$ cat src/rtl/reg_wb_queue_pkg.sv
// Shared register-file definitions used by reg_wb_queue, reg_file and the hazard unit.
package reg_pkg;

  localparam int unsigned REG_ADDR_W = 5;
  localparam int unsigned REG_DATA_W = 32;
  localparam int unsigned REG_NUM    = 32;
  localparam logic [REG_ADDR_W-1:0] REG_ZERO = 5'd0;

  // One pending writeback: destination register and its data.
  typedef struct packed {
    logic                  valid;
    logic [REG_ADDR_W-1:0] wr;
    logic [REG_DATA_W-1:0] wd;
  } wb_entry_t;

endpackage

$ cat src/rtl/reg_wb_queue_if.sv
// Writeback-queue bus: MEM/WB enqueue side, reg_file write port, decode forwarding taps.
interface reg_wb_queue_if
  import reg_pkg::*;
#(
  parameter int unsigned DEPTH  = 4,
  parameter int unsigned DATA_W = REG_DATA_W,
  parameter int unsigned ADDR_W = REG_ADDR_W
);
  localparam int unsigned CNT_W = $clog2(DEPTH) + 1;

  logic              enq_valid;
  logic              enq_ready;
  logic [ADDR_W-1:0] enq_wr;
  logic [DATA_W-1:0] enq_wd;
  logic              wb_hold;
  logic              write;
  logic [ADDR_W-1:0] WR;
  logic [DATA_W-1:0] WD;
  logic [ADDR_W-1:0] PR1;
  logic [ADDR_W-1:0] PR2;
  logic              fwd1_hit;
  logic [DATA_W-1:0] fwd1_data;
  logic              fwd2_hit;
  logic [DATA_W-1:0] fwd2_data;
  logic [CNT_W-1:0]  count;

  // Pipeline side: issues writebacks and read addresses.
  modport master (
    output enq_valid, enq_wr, enq_wd, wb_hold, PR1, PR2,
    input  enq_ready, write, WR, WD, fwd1_hit, fwd1_data, fwd2_hit, fwd2_data, count
  );

  // Queue side.
  modport slave (
    input  enq_valid, enq_wr, enq_wd, wb_hold, PR1, PR2,
    output enq_ready, write, WR, WD, fwd1_hit, fwd1_data, fwd2_hit, fwd2_data, count
  );

endinterface

$ cat src/rtl/reg_wb_queue_fwd_match.sv
// Age-ordered search of the writeback queue for the youngest valid entry matching one read address.
module reg_wb_fwd_match
  import reg_pkg::*;
#(
  parameter int unsigned DEPTH  = 4,
  parameter int unsigned DATA_W = REG_DATA_W,
  parameter int unsigned ADDR_W = REG_ADDR_W
) (
  input  logic [DEPTH-1:0]             i_valid,
  input  logic [DEPTH-1:0][ADDR_W-1:0] i_wr,
  input  logic [DEPTH-1:0][DATA_W-1:0] i_wd,
  input  logic [$clog2(DEPTH)-1:0]     i_head,
  input  logic [ADDR_W-1:0]            i_pr,
  output logic                         o_hit_c,
  output logic [DATA_W-1:0]            o_data_c
);
  localparam int unsigned PTR_W = $clog2(DEPTH);

  function automatic logic [PTR_W-1:0] age_idx(input logic [PTR_W-1:0] head, input int k);
    return head + PTR_W'(k);
  endfunction

  // Walk oldest to youngest so the last match wins; register zero never forwards.
  always_comb begin
    o_hit_c  = 1'b0;
    o_data_c = '0;
    for (int k = 0; k < int'(DEPTH); k++) begin
      if (i_valid[age_idx(i_head, k)] && (i_wr[age_idx(i_head, k)] == i_pr) &&
          (i_pr != ADDR_W'(REG_ZERO))) begin
        o_hit_c  = 1'b1;
        o_data_c = i_wd[age_idx(i_head, k)];
      end
    end
  end

endmodule

$ cat src/rtl/reg_wb_queue.sv
// Writeback queue in front of reg_file's single write port: FIFO of pending register writes,
// drained oldest first, one per cycle unless wb_hold. Forwarding of pending data to the decode
// read ports is built only when REG_WB_FWD_EN is defined.
module reg_wb_queue
  import reg_pkg::*;
#(
  parameter int unsigned DEPTH  = 4,
  parameter int unsigned DATA_W = REG_DATA_W,
  parameter int unsigned ADDR_W = REG_ADDR_W
) (
  input  logic         clk,
  input  logic         reset,
  reg_wb_queue_if.slave bus
);
  localparam int unsigned PTR_W = $clog2(DEPTH);
  localparam int unsigned CNT_W = PTR_W + 1;

  logic [PTR_W-1:0]             r_head;
  logic [PTR_W-1:0]             r_tail;
  logic [CNT_W-1:0]             r_count;
  logic [DEPTH-1:0]             r_valid;
  logic [DEPTH-1:0][ADDR_W-1:0] r_wr;
  logic [DEPTH-1:0][DATA_W-1:0] r_wd;

  logic w_full;
  logic w_nonempty;
  logic w_push;
  logic w_pop;

  assign w_full     = (r_count == CNT_W'(DEPTH));
  assign w_nonempty = (r_count != '0) & r_valid[r_head];
  // Writes to register zero complete the handshake but occupy no slot.
  assign w_push     = bus.enq_valid & ~w_full & (bus.enq_wr != ADDR_W'(REG_ZERO));
  assign w_pop      = w_nonempty & ~bus.wb_hold;

  assign bus.enq_ready = ~w_full;
  assign bus.write     = w_pop;
  assign bus.WR        = w_nonempty ? r_wr[r_head] : '0;
  assign bus.WD        = w_nonempty ? r_wd[r_head] : '0;
  assign bus.count     = r_count;

  // Pointer, occupancy and valid-bit bookkeeping.
  always_ff @(posedge clk or negedge reset) begin
    if (!reset) begin
      r_head  <= '0;
      r_tail  <= '0;
      r_count <= '0;
      r_valid <= '0;
    end else begin
      if (w_push) begin
        r_valid[r_tail] <= 1'b1;
        r_tail          <= r_tail + PTR_W'(1);
      end
      if (w_pop) begin
        r_valid[r_head] <= 1'b0;
        r_head          <= r_head + PTR_W'(1);
      end
      case ({w_push, w_pop})
        2'b10:   r_count <= r_count + CNT_W'(1);
        2'b01:   r_count <= r_count - CNT_W'(1);
        default: r_count <= r_count;
      endcase
    end
  end

  // Entry payload storage; contents are qualified by r_valid so it needs no reset.
  always_ff @(posedge clk) begin
    if (w_push) begin
      r_wr[r_tail] <= bus.enq_wr;
      r_wd[r_tail] <= bus.enq_wd;
    end
  end

`ifdef REG_WB_FWD_EN
  reg_wb_fwd_match #(.DEPTH(DEPTH), .DATA_W(DATA_W), .ADDR_W(ADDR_W)) u_fwd1 (
    .i_valid  (r_valid),
    .i_wr     (r_wr),
    .i_wd     (r_wd),
    .i_head   (r_head),
    .i_pr     (bus.PR1),
    .o_hit_c  (bus.fwd1_hit),
    .o_data_c (bus.fwd1_data)
  );

  reg_wb_fwd_match #(.DEPTH(DEPTH), .DATA_W(DATA_W), .ADDR_W(ADDR_W)) u_fwd2 (
    .i_valid  (r_valid),
    .i_wr     (r_wr),
    .i_wd     (r_wd),
    .i_head   (r_head),
    .i_pr     (bus.PR2),
    .o_hit_c  (bus.fwd2_hit),
    .o_data_c (bus.fwd2_data)
  );
`else
  // Without forwarding decode stalls while entries are pending; read addresses have no consumer.
  logic w_unused_pr;
  assign w_unused_pr   = ^{bus.PR1, bus.PR2};
  assign bus.fwd1_hit  = 1'b0;
  assign bus.fwd1_data = '0;
  assign bus.fwd2_hit  = 1'b0;
  assign bus.fwd2_data = '0;
`endif

endmodule

$ cat src/flat_wrapper.sv
// flat-port wrapper written by rule: the top's interface ports become plain ports
module reg_wb_queue_flat import reg_pkg::*;
#(
  parameter int unsigned DEPTH  = 4,
  parameter int unsigned DATA_W = REG_DATA_W,
  parameter int unsigned ADDR_W = REG_ADDR_W
)
  (clk, reset, bus_enq_valid, bus_enq_wr, bus_enq_wd, bus_wb_hold, bus_PR1, bus_PR2, bus_enq_ready, bus_write, bus_WR, bus_WD, bus_fwd1_hit, bus_fwd1_data, bus_fwd2_hit, bus_fwd2_data, bus_count);
  reg_wb_queue_if #(.DEPTH(DEPTH), .DATA_W(DATA_W), .ADDR_W(ADDR_W)) bus_i ();
  input  logic clk;
  input  logic reset;
  input wire logic [$bits(bus_i.enq_valid)-1:0] bus_enq_valid;
  input wire logic [$bits(bus_i.enq_wr)-1:0] bus_enq_wr;
  input wire logic [$bits(bus_i.enq_wd)-1:0] bus_enq_wd;
  input wire logic [$bits(bus_i.wb_hold)-1:0] bus_wb_hold;
  input wire logic [$bits(bus_i.PR1)-1:0] bus_PR1;
  input wire logic [$bits(bus_i.PR2)-1:0] bus_PR2;
  output wire logic [$bits(bus_i.enq_ready)-1:0] bus_enq_ready;
  output wire logic [$bits(bus_i.write)-1:0] bus_write;
  output wire logic [$bits(bus_i.WR)-1:0] bus_WR;
  output wire logic [$bits(bus_i.WD)-1:0] bus_WD;
  output wire logic [$bits(bus_i.fwd1_hit)-1:0] bus_fwd1_hit;
  output wire logic [$bits(bus_i.fwd1_data)-1:0] bus_fwd1_data;
  output wire logic [$bits(bus_i.fwd2_hit)-1:0] bus_fwd2_hit;
  output wire logic [$bits(bus_i.fwd2_data)-1:0] bus_fwd2_data;
  output wire logic [$bits(bus_i.count)-1:0] bus_count;
  assign bus_i.enq_valid = bus_enq_valid;
  assign bus_i.enq_wr = bus_enq_wr;
  assign bus_i.enq_wd = bus_enq_wd;
  assign bus_i.wb_hold = bus_wb_hold;
  assign bus_i.PR1 = bus_PR1;
  assign bus_i.PR2 = bus_PR2;
  assign bus_enq_ready = bus_i.enq_ready;
  assign bus_write = bus_i.write;
  assign bus_WR = bus_i.WR;
  assign bus_WD = bus_i.WD;
  assign bus_fwd1_hit = bus_i.fwd1_hit;
  assign bus_fwd1_data = bus_i.fwd1_data;
  assign bus_fwd2_hit = bus_i.fwd2_hit;
  assign bus_fwd2_data = bus_i.fwd2_data;
  assign bus_count = bus_i.count;
  reg_wb_queue #(.DEPTH(DEPTH), .DATA_W(DATA_W), .ADDR_W(ADDR_W)) u_core (.clk(clk), .reset(reset), .bus(bus_i));
endmodule
$ cat config.mk
export PLATFORM = asap7
export DESIGN_NAME = reg_wb_queue_flat
export DESIGN_NICKNAME = d
export VERILOG_FILES = /design/src/rtl/reg_wb_queue_pkg.sv /design/src/rtl/reg_wb_queue_if.sv /design/src/rtl/reg_wb_queue_fwd_match.sv /design/src/rtl/reg_wb_queue.sv /design/src/flat_wrapper.sv
export SDC_FILE = /design/constraint.sdc
export NUM_CORES = 1
export LEC_CHECK = 0
export ABC_AREA = 0
export BUFFER_PORTS_ARGS = -buffer_cell BUFx4_ASAP7_75t_R
export CAP_MARGIN = 10
export CORE_MARGIN = 1
export CORE_UTILIZATION = 50
export CORNER = WC
export CTS_CLUSTER_SIZE = 16
export DETAILED_ROUTE_END_ITERATION = 6
export PLACE_DENSITY = 0.85
export RECOVER_POWER = 100
export SETUP_SLACK_MARGIN = 5.0
export SLEW_MARGIN = 25
export SYNTH_ARGS = -nofsm -noshare
export SYNTH_HDL_FRONTEND = slang
export SYNTH_HIERARCHICAL = 1
export SYNTH_MINIMUM_KEEP_SIZE = 0
export SYNTH_SLANG_ARGS = --single-unit
export TNS_END_PERCENT = 1
$ cat constraint.sdc
# times in ps, capacitances in fF
create_clock -name clk -period 510 [get_ports clk]
set_input_delay 51 -clock clk [delete_from_list [all_inputs] [get_ports clk]]
set_output_delay 51 -clock clk [all_outputs]
set_load 3 [all_outputs]
==> results.toml, run 1 <==
[placed_design]
io_buffers = 82
gp_congestion = 0.533
hpwl_um = 1320

[route]
drtIter0Drc = 196
drt-wirelength-per-cell_um = 1.81
vias = 7697
wl_m2_um = 790
topRoutingLayerUsed = "M5"
dr_wl_m3_um = 993
vias_per_cell = 6.56
ant_nets = 0
firstDrtPassIters = 4
routed-wl-m4_um = 241
drc = 0
wirelength_um = 2130

[setup_path]
crit_chain = "BUFx12 > OA211x2 > OA21x2 > BUFx6f"
critPathArrivalTime_ps = 529
crit_fanout = 87
required_ps = 459
worst_setup_path_start_kind = "register"
r2r_start = "u_core/bus.count[0]"
ff2ff_path_depth = 6
r2r_slack_ps = 3
cp-startpoint = "u_core/r_head[0]"
slowest_delay_ps = 121
worstSetupPathType = "reg2out"
cp-end-kind = "output port"
crit_slowest_cell = "DFFASRHQNx1"

[global_routing]
grt_pass1_vias = 7368
grt_max_degree = 88
grt_overflow = 0
grt_usage_pct = 9.11
grt_pass1_wl_um = 3400

[timing]
holdWs_ps = 7.18
setup_viol = 38
timing.final.ws_setup_ps = -70.0
slew_headroom_pct = 41.8
final_hold_viol_count = 0
finalCritPeriodShare_pct = 114
setup_tns_ps = -1947
fin_skew_ps = 7.94
slew_viol_final = 0
rsz0062_at_grt = "yes"
worst_slew_pin_slew_ps = 186
fmax_mhz = 1720
fin_crit_ps = 580

[min_path]
holdPathStages = 3
worst_hold_path_type = "in2reg"
hold_start = "bus_enq_wr[0]"

[logic_synthesis]
yosysTopAreaCell = "DFFHQNx1"
synth_top_area_share_pct = 38.6
synth_cell_type_count = 34
ys_seq_area_share_pct = 42.3
synthTopCellsByArea = "DFFHQNx1 (39%), AO21x1 (11%), OA211x2 (7.7%), BUFx2 (6.9%), NAND2x1 (6.0%)"
synth-seq-cells = 159
ys.flop_type = "DFFHQNx1"
netlist_instances = 895
synthArstFlopShare_pct = 6.92
synth_area_sq_um = 112
syn_area_per_cell_sq_um = 0.125
yosysWarnings = 33

[run_status]
violations = "setup timing"
run_status = "complete, but fails checks"

[cells_and_area]
nFillCells = 1109
drive_above_1_share_pct = 40.5
fin_util_pct = 59.3
syn_to_final_growth_pct = 17.3
multiInputGateArea_sq_um = 50.0
diodes = 0
nNetsFinal = 1102
regArea_sq_um = 47.3

[power_and_ir_drop]
p_per_area_nw_per_um2 = 14400
p_leak_nw = 1590
peakVddDrop_mv = 5.10

[clock_tree]
cts_num_sinks = 159
clk_latency_ps = 125
numCtsBuffers = 17
clockBufferDepth = 2
cts_setup_buffers = 0
path_clk_slew_ps = 25
cts-htree-levels = 4
cts_tree = "built"
clockRootBuffer = "BUFx4"

[flow_run]
maxCapViolations = 0

[die]
fp.dieH_um = 17.0
ioPinCount = 159
dieArea_sq_um = 287
initial_core_util_pct = 50.5
die_x_um = 17.0
floorplan.rows = 55
core_area_sq_um = 221
==> Yosys cell counts (8+ instances only) <==
cell type,number
OA211x2,74
AND2x2,76
NAND2x1,77
INVx1,84
NOR2x1,74
DFFHQNx1,148
DFFASRHQNx1,11
BUFx3,8
BUFx6f,9
AO21x1,143
BUFx2,106
OA21x2,41
==> metal layers <==
layer / track usage (%) / vias to the layer above
M7: 0 / -
M6: 0 / 0
M5: 3.39 / 0
M4: 3.13 / 112
M3: 17.6 / 481
M2: 20.6 / 4013
M1: - / 3091
==> worst max-delay path: cells and delay by family (launching register included) <==
| kind | cells | cell delay [ps] |
|---|---|---|
| AOI/OAI and AO/OA | 2 | 129 |
| DFF | 1 | 121 |
| buffers and inverters | 2 | 104 |
==> cell usage in the layout (no fill, tap or decap), types with 2 or more instances in the layout <==
cell	n
INVx2	2
AOI22x1	3
BUFx6f	26
OR2x2	2
NAND2x1	77
INVx3	5
BUFx8	2
AO21x2	4
AO21x1	143
DFFASRHQNx1	11
DFFHQNx1	148
AND4x1	2
BUFx24	2
INVx5	3
TIEHIx1	11
TIELOx1	66
BUFx4	58
AND2x2	77
BUFx10	18
INVx1	82
BUFx2	94
OR3x1	3
INVx6	2
AND3x1	5
NOR2x1	74
AOI21x1	2
BUFx3	10
AO211x2	2
OA21x2	41
XNOR2x2	7
OA211x2	74
==> sequential cells by signal, indices dropped and copies added (netlist names) <==
signal / count
u_core/r_valid: 4
u_core/r_tail: 2
u_core/bus.count: 3
u_core/r_head: 2
u_core/r_wd: 128
u_core/r_wr: 20
==> cell type report <==
class	count	share of cell area, %
clock inverters	9	0.634
well taps	110	2.45
repair buffers	189	13.7
inverters	85	2.88
multi-input cells	522	38.1
clock buffers	23	3.64
flip-flops and latches	159	36.1
tie cells	77	2.57
==> report_power, final <==
group / total [mW] / internal [mW] / switching [mW]
Clock: 0.275 / 0.161 / 0.114
Combinational: 0.973 / 0.528 / 0.444
Sequential: 0.647 / 0.562 / 0.0844
Total: 1.89 / 1.25 / 0.643
==> cell families (layout without fill, tap and decap cells) <==
family,after synthesis,in the layout,share of synthesized area [%]
xor+xnor,7,7,1.00
buf+inv,212,306,12.9
simple gates,241,241,19.0
other cells,2,77,0.0782
compound gates,274,274,24.7
flops,159,159,42.3
==> stage by stage <==
stage | total power [mW] | std cells | cell area, sq um | worst slack, ps
6_report | 1.89 | 1174 | 131 | -70.0
5_1_grt | 1.96 | 1174 | 131 | -80.1
4_1_cts | 1.90 | 1166 | 131 | -53.5
3_5_place_dp | 1.58 | 1058 | 118 | 41.4
3_3_place_gp | 1.56 | 1058 | 118 | 47.3
2_1_floorplan | 1.41 | 970 | 115 | 63.0
==> timing repair <==
item,CTS,global route
hold buffers,76,8
gates resized for setup,62,2
endpoints found under the hold margin,158,11
setup endpoints to repair,38,38
==> path summary, 6_finish.rpt <==
path / endpoint
min in group asynchronous: u_core/r_valid[3]
max in group asynchronous: u_core/r_valid[2]
worst min register to register: u_core/r_valid[2]
worst max-delay path: bus_WD[14]
worst max register to register: u_core/r_wd[71]
worst min-delay path: u_core/r_wr[0]
Note: power is estimated with default switching activity, not from simulation.
==> inputs of run 2 (changes only) <==
- CORE_UTILIZATION: 50 -> 55
- PLACE_DENSITY: 0.85 -> 0.91
==> results.toml, run 2 (synthesis results as in run 1) <==
[route]
drt-wirelength-per-cell_um = 1.88
drtIter0Drc = 216
ant_nets = 0
wl_m2_um = 793
routed-wl-m4_um = 230
vias = 7874
firstDrtPassIters = 4
wirelength_um = 2210
dr_wl_m3_um = 1090
drc = 0
vias_per_cell = 6.69

[global_routing]
grt_pass1_wl_um = 3450
grt_overflow = 0
grt_max_degree = 90
grt_usage_pct = 10.1
grt_pass1_vias = 7335

[setup_path]
required_ps = 459
crit_fanout = 89
worstSetupPathType = "reg2out"
worst_setup_path_start_kind = "register"
critPathArrivalTime_ps = 540
cp-end-kind = "output port"

[placed_design]
hpwl_um = 1290
gp_congestion = 0.529
pre_cts_ws_ps = 52.0
io_buffers = 82

[clock_tree]
clockRootBuffer = "BUFx4"
clockBufferDepth = 2
path_clk_slew_ps = 23
clk_latency_ps = 125
cts-htree-levels = 4
cts_tree = "built"
numCtsBuffers = 17
cts_num_sinks = 159

[flow_run]
maxCapViolations = 0

[die]
ioPinCount = 159
floorplan.rows = 52
core_area_sq_um = 199
initial_core_util_pct = 56.1
die_x_um = 16.3
dieArea_sq_um = 264
fp.dieH_um = 16.3

[cells_and_area]
reg.largest.list = "u_core/r_wd x128, u_core/r_wr x20, u_core/r_valid x4"
largest_reg_flops = 128
regMostFlops = "u_core/r_wd"
fin_util_pct = 67.0
nNetsFinal = 1112
diodes = 0
final_cell_mix = "DFFHQNx1 (148), AO21x1 (143), BUFx2 (97)"
drive_above_1_share_pct = 41.4
syn_to_final_growth_pct = 19.5
final_common_cell = "DFFHQNx1"

[run_status]
run_status = "complete, but fails checks"
violations = "setup timing"

[timing]
fmax_mhz = 1690
timing.final.ws_setup_ps = -81.4
finalCritPeriodShare_pct = 116
final_hold_viol_count = 0
setup_tns_ps = -2176
setup_viol = 44
slew_viol_final = 0
rsz0062_at_grt = "yes"
fin_skew_ps = 9.28
fin_crit_ps = 591
worst_slew_pin_slew_ps = 164
slew_headroom_pct = 48.8

[min_path]
worst_hold_path_type = "in2reg"

[power_and_ir_drop]
p_leak_nw = 1650
finalPower_mw = 1.99
peakVddDrop_mv = 4.88
p_per_area_nw_per_um2 = 14900
==> run 2: cell types whose count changed in the layout (fill, tap and decap cells not counted), moves of 3 or more <==
cell     change
BUFx6f       +9
BUFx12f      +5
BUFx4        -4
BUFx2        +3
NAND2x1      -3
NAND2x2      +3
==> run 2: area by class of cell <==
cell class	count	area, sq um
tie cells	77	3.37
flip-flops and latches	159	47.3
inverters	85	3.79
multi-input cells	522	50.1
clock inverters	5	0.394
well taps	104	3.03
fillers	918	65.8
repair buffers	199	20.1
clock buffers	26	5.47
==> run 2: critical path, stage by stage (launching register included) <==
cell	delay, ps
DFFASRHQNx1	112
BUFx3	51
BUFx24	49
OA211x2	84
OA21x2	42
BUFx6f	29
==> run 2: what timing repair did <==
item / in CTS / in global routing
hold buffers: 65 / 19
pin swaps: 4 / 3
cloned: 4 / 0
gates resized for setup: 90 / 3
endpoints found under the hold margin: 144 / 39
endpoints found under the setup margin: 38 / 38
setup buffers: 8 / 0
==> run 2: final timing paths <==
check                               startpoint                   to  slack [ps]  depth (start not counted)
max                           u_core/r_head[0]           bus_WD[14]         -81                          5
min                                bus_wb_hold    u_core/r_valid[0]          12                          4
max reg2reg                u_core/bus.count[0]      u_core/r_wd[69]          -5                          6
min reg2reg                  u_core/r_valid[2]    u_core/r_valid[2]          83                          1
max in group asynchronous                reset    u_core/r_valid[0]         445                          5
min in group asynchronous                reset  u_core/bus.count[0]          27                          5
==> run 2: layer usage <==
metal	track usage, %	part of all wire [%]	vias to the layer above
M5	3.35	4.5	0
M1	-	-	3110
M7	0	0	-
M2	21.7	36	4146
M4	3.54	10	117
M6	0	0	0
M3	20.7	49	501
==> run 2: through the flow <==
step | instance area (sq um) | std cells | hold WS, ps
6_report | 134 | 1177 | 12.2
5_1_grt | 134 | 1177 | 6.01
4_1_cts | 132 | 1158 | 0.00162
3_5_place_dp | 118 | 1050 | 59.5
3_3_place_gp | 118 | 1050 | 58.6
2_1_floorplan | 115 | 970 | 22.8
==> run 2: where the power goes <==
part           total, mW  internal, mW  switching [mW]  leakage, nW
Combinational       1.06         0.583           0.471         1060
Sequential         0.648         0.562          0.0859          473
Clock              0.287         0.179           0.108          119
Total               1.99          1.32           0.665         1650
==> inputs of run 3 (changes only) <==
--- a/config.mk
+++ b/config.mk
@@ -14,5 +14,5 @@
 export CTS_CLUSTER_SIZE = 16
 export DETAILED_ROUTE_END_ITERATION = 6
-export PLACE_DENSITY = 0.91
+export PLACE_DENSITY = 0.9
 export RECOVER_POWER = 100
 export SETUP_SLACK_MARGIN = 5.0
==> constraint.sdc (replaced) <==
# times in ps, capacitances in fF
create_clock -name clk -period 510 [get_ports clk]
set_input_delay 76.5 -clock clk [delete_from_list [all_inputs] [get_ports clk]]
set_output_delay 76.5 -clock clk [all_outputs]
set_load 3 [all_outputs]
==> results.toml, run 3 (synthesis results as in run 1) <==
[setup_path]
crit_chain = "BUFx3 > AND2x4 > AO211x2 > AOI22x1 > BUFx6f > BUFx12f > OA21x2 > BUFx6f"
slowest_delay_ps = 95
r2r_start = "u_core/bus.count[1]"
required_ps = 434
cp-end-kind = "output port"
cp-startpoint = "u_core/r_head[0]"
crit_fanout = 6
crit_slowest_cell = "DFFASRHQNx1"
ff2ff_path_depth = 6
critPathArrivalTime_ps = 504
worstSetupPathType = "reg2out"
crit_top_cell = "BUFx6f"
worst_setup_path_start_kind = "register"

[timing]
fin_skew_ps = 8.84
slew_headroom_pct = 29.8
fmax_mhz = 1720
final_hold_viol_count = 0
setup_viol = 50
fin_crit_ps = 581
timing.final.ws_setup_ps = -70.7
rsz0062_at_grt = "yes"
finalCritPeriodShare_pct = 114
setup_tns_ps = -2552
slew_viol_final = 0
worst_slew_pin_slew_ps = 225

[die]
fp.dieH_um = 16.3
ioPinCount = 159
floorplan.rows = 52
dieArea_sq_um = 264
initial_core_util_pct = 56.1
die_x_um = 16.3
core_area_sq_um = 199

[route]
drtIter0Drc = 226
vias_per_cell = 6.74
wirelength_um = 2180
firstDrtPassIters = 4
drt-wirelength-per-cell_um = 1.91
drc = 0
ant_nets = 0
vias = 7689

[cells_and_area]
nFillCells = 884
finalInstanceArea_sq_um = 132
final_common_cell = "DFFHQNx1"
regMostFlops = "u_core/r_wd"
nNetsFinal = 1075
final_cell_mix = "DFFHQNx1 (148), AO21x1 (143), INVx1 (81)"
largest_reg_flops = 128
syn_to_final_growth_pct = 18.0
drive_above_1_share_pct = 39.0
reg.largest.list = "u_core/r_wd x128, u_core/r_wr x20, u_core/r_valid x4"
diodes = 0

[min_path]
worst_hold_path_type = "in2reg"
hold_start = "bus_enq_wd[28]"
holdPathStages = 3

[global_routing]
grt_pass1_wl_um = 3440
grt_pass1_vias = 7306
grt_max_degree = 55
grt_usage_pct = 10.1
grt_overflow = 0

[clock_tree]
clk_latency_ps = 126
cts-htree-levels = 4
cts_num_sinks = 159
clockRootBuffer = "BUFx4"
cts_tree = "built"
clockBufferDepth = 2
numCtsBuffers = 17
path_clk_slew_ps = 26

[placed_design]
hpwl_um = 1340
dpl-instance-area_sq_um = 119
gp_congestion = 0.533
io_buffers = 82

[power_and_ir_drop]
p_per_area_nw_per_um2 = 15200
p_leak_nw = 1640
peakVddDrop_mv = 4.27

[run_status]
run_status = "complete, but fails checks"
violations = "setup timing"

[flow_run]
maxCapViolations = 0
==> run 3: changes by cell type in the layout (fill, tap and decap cells not counted), moves of 2 or more <==
cell,before,now
AND2x2,77,75
AND2x4,0,2
BUFx10,18,20
BUFx2,97,57
BUFx3,9,6
BUFx4,54,48
BUFx6f,35,45
CKINVDCx5p33,0,2
INVx3,5,2
NAND2x1,74,77
NAND2x2,3,0
==> run 3: path summary, 6_finish.rpt <==
path / slack [ps] / end
min in group asynchronous: 27 / u_core/r_valid[3]
max in group asynchronous: 445 / u_core/r_tail[0]
worst min-delay path: 23 / u_core/r_wd[92]
worst max-delay path: -71 / bus_WD[29]
worst min register to register: 90 / u_core/r_valid[2]
worst max register to register: -7 / u_core/r_wd[73]
==> run 3: timing repair <==
item	4_1_cts	5_1_grt
gates cloned	6	0
gates resized for setup	105	3
endpoints found under the setup margin	38	38
setup buffers	8	0
hold buffers	38	2
pin swaps	2	1
hold endpoints to repair	78	4
==> run 3: layout make-up <==
type	instances	area, sq um	area share, %
multi-input cells	522	50.1	37.9
flip-flops and latches	159	47.3	35.9
repair buffers	162	17.9	13.5
clock buffers	25	5.48	4.15
inverters	85	3.79	2.87
tie cells	77	3.37	2.55
well taps	104	3.03	2.30
clock inverters	6	1.04	0.784
==> run 3: power breakdown <==
group	switching (mW)	total, mW	internal, mW
Sequential	0.0838	0.646	0.562
Clock	0.114	0.298	0.184
Combinational	0.473	1.07	0.594
==> run 3: worst max-delay path, delay by kind of cell (launching register included) <==
kind	cells	cell delay (ps)
compound gates	3	99
buf+inv	4	152
flops	1	95
simple gates	1	30
==> run 3: through the flow <==
stage	setup WS (ps)	power, mW	util (%)	hold WS, ps	cells
after floorplan	55.3	1.41	-	48.3	970
after global placement	14.6	1.57	59.5	82.9	1055
after detailed placement	11.7	1.58	59.5	83.5	1055
after CTS	-71.1	2.02	66.2	2.18	1138
after global routing	-89.1	2.08	66.2	15.4	1140
final	-70.7	2.01	66.2	23.0	1140
==> run 3: metal layers <==
metal	global-route usage (%)	vias up	part of all wire [%]	routed length, um
M1	-	3036	-	-
M3	20.6	526	49	1070
M2	21.8	4019	36	776
M4	3.41	108	11	239
M7	0	-	0	0
M6	0	0	0	0
M5	3.24	0	4.1	89
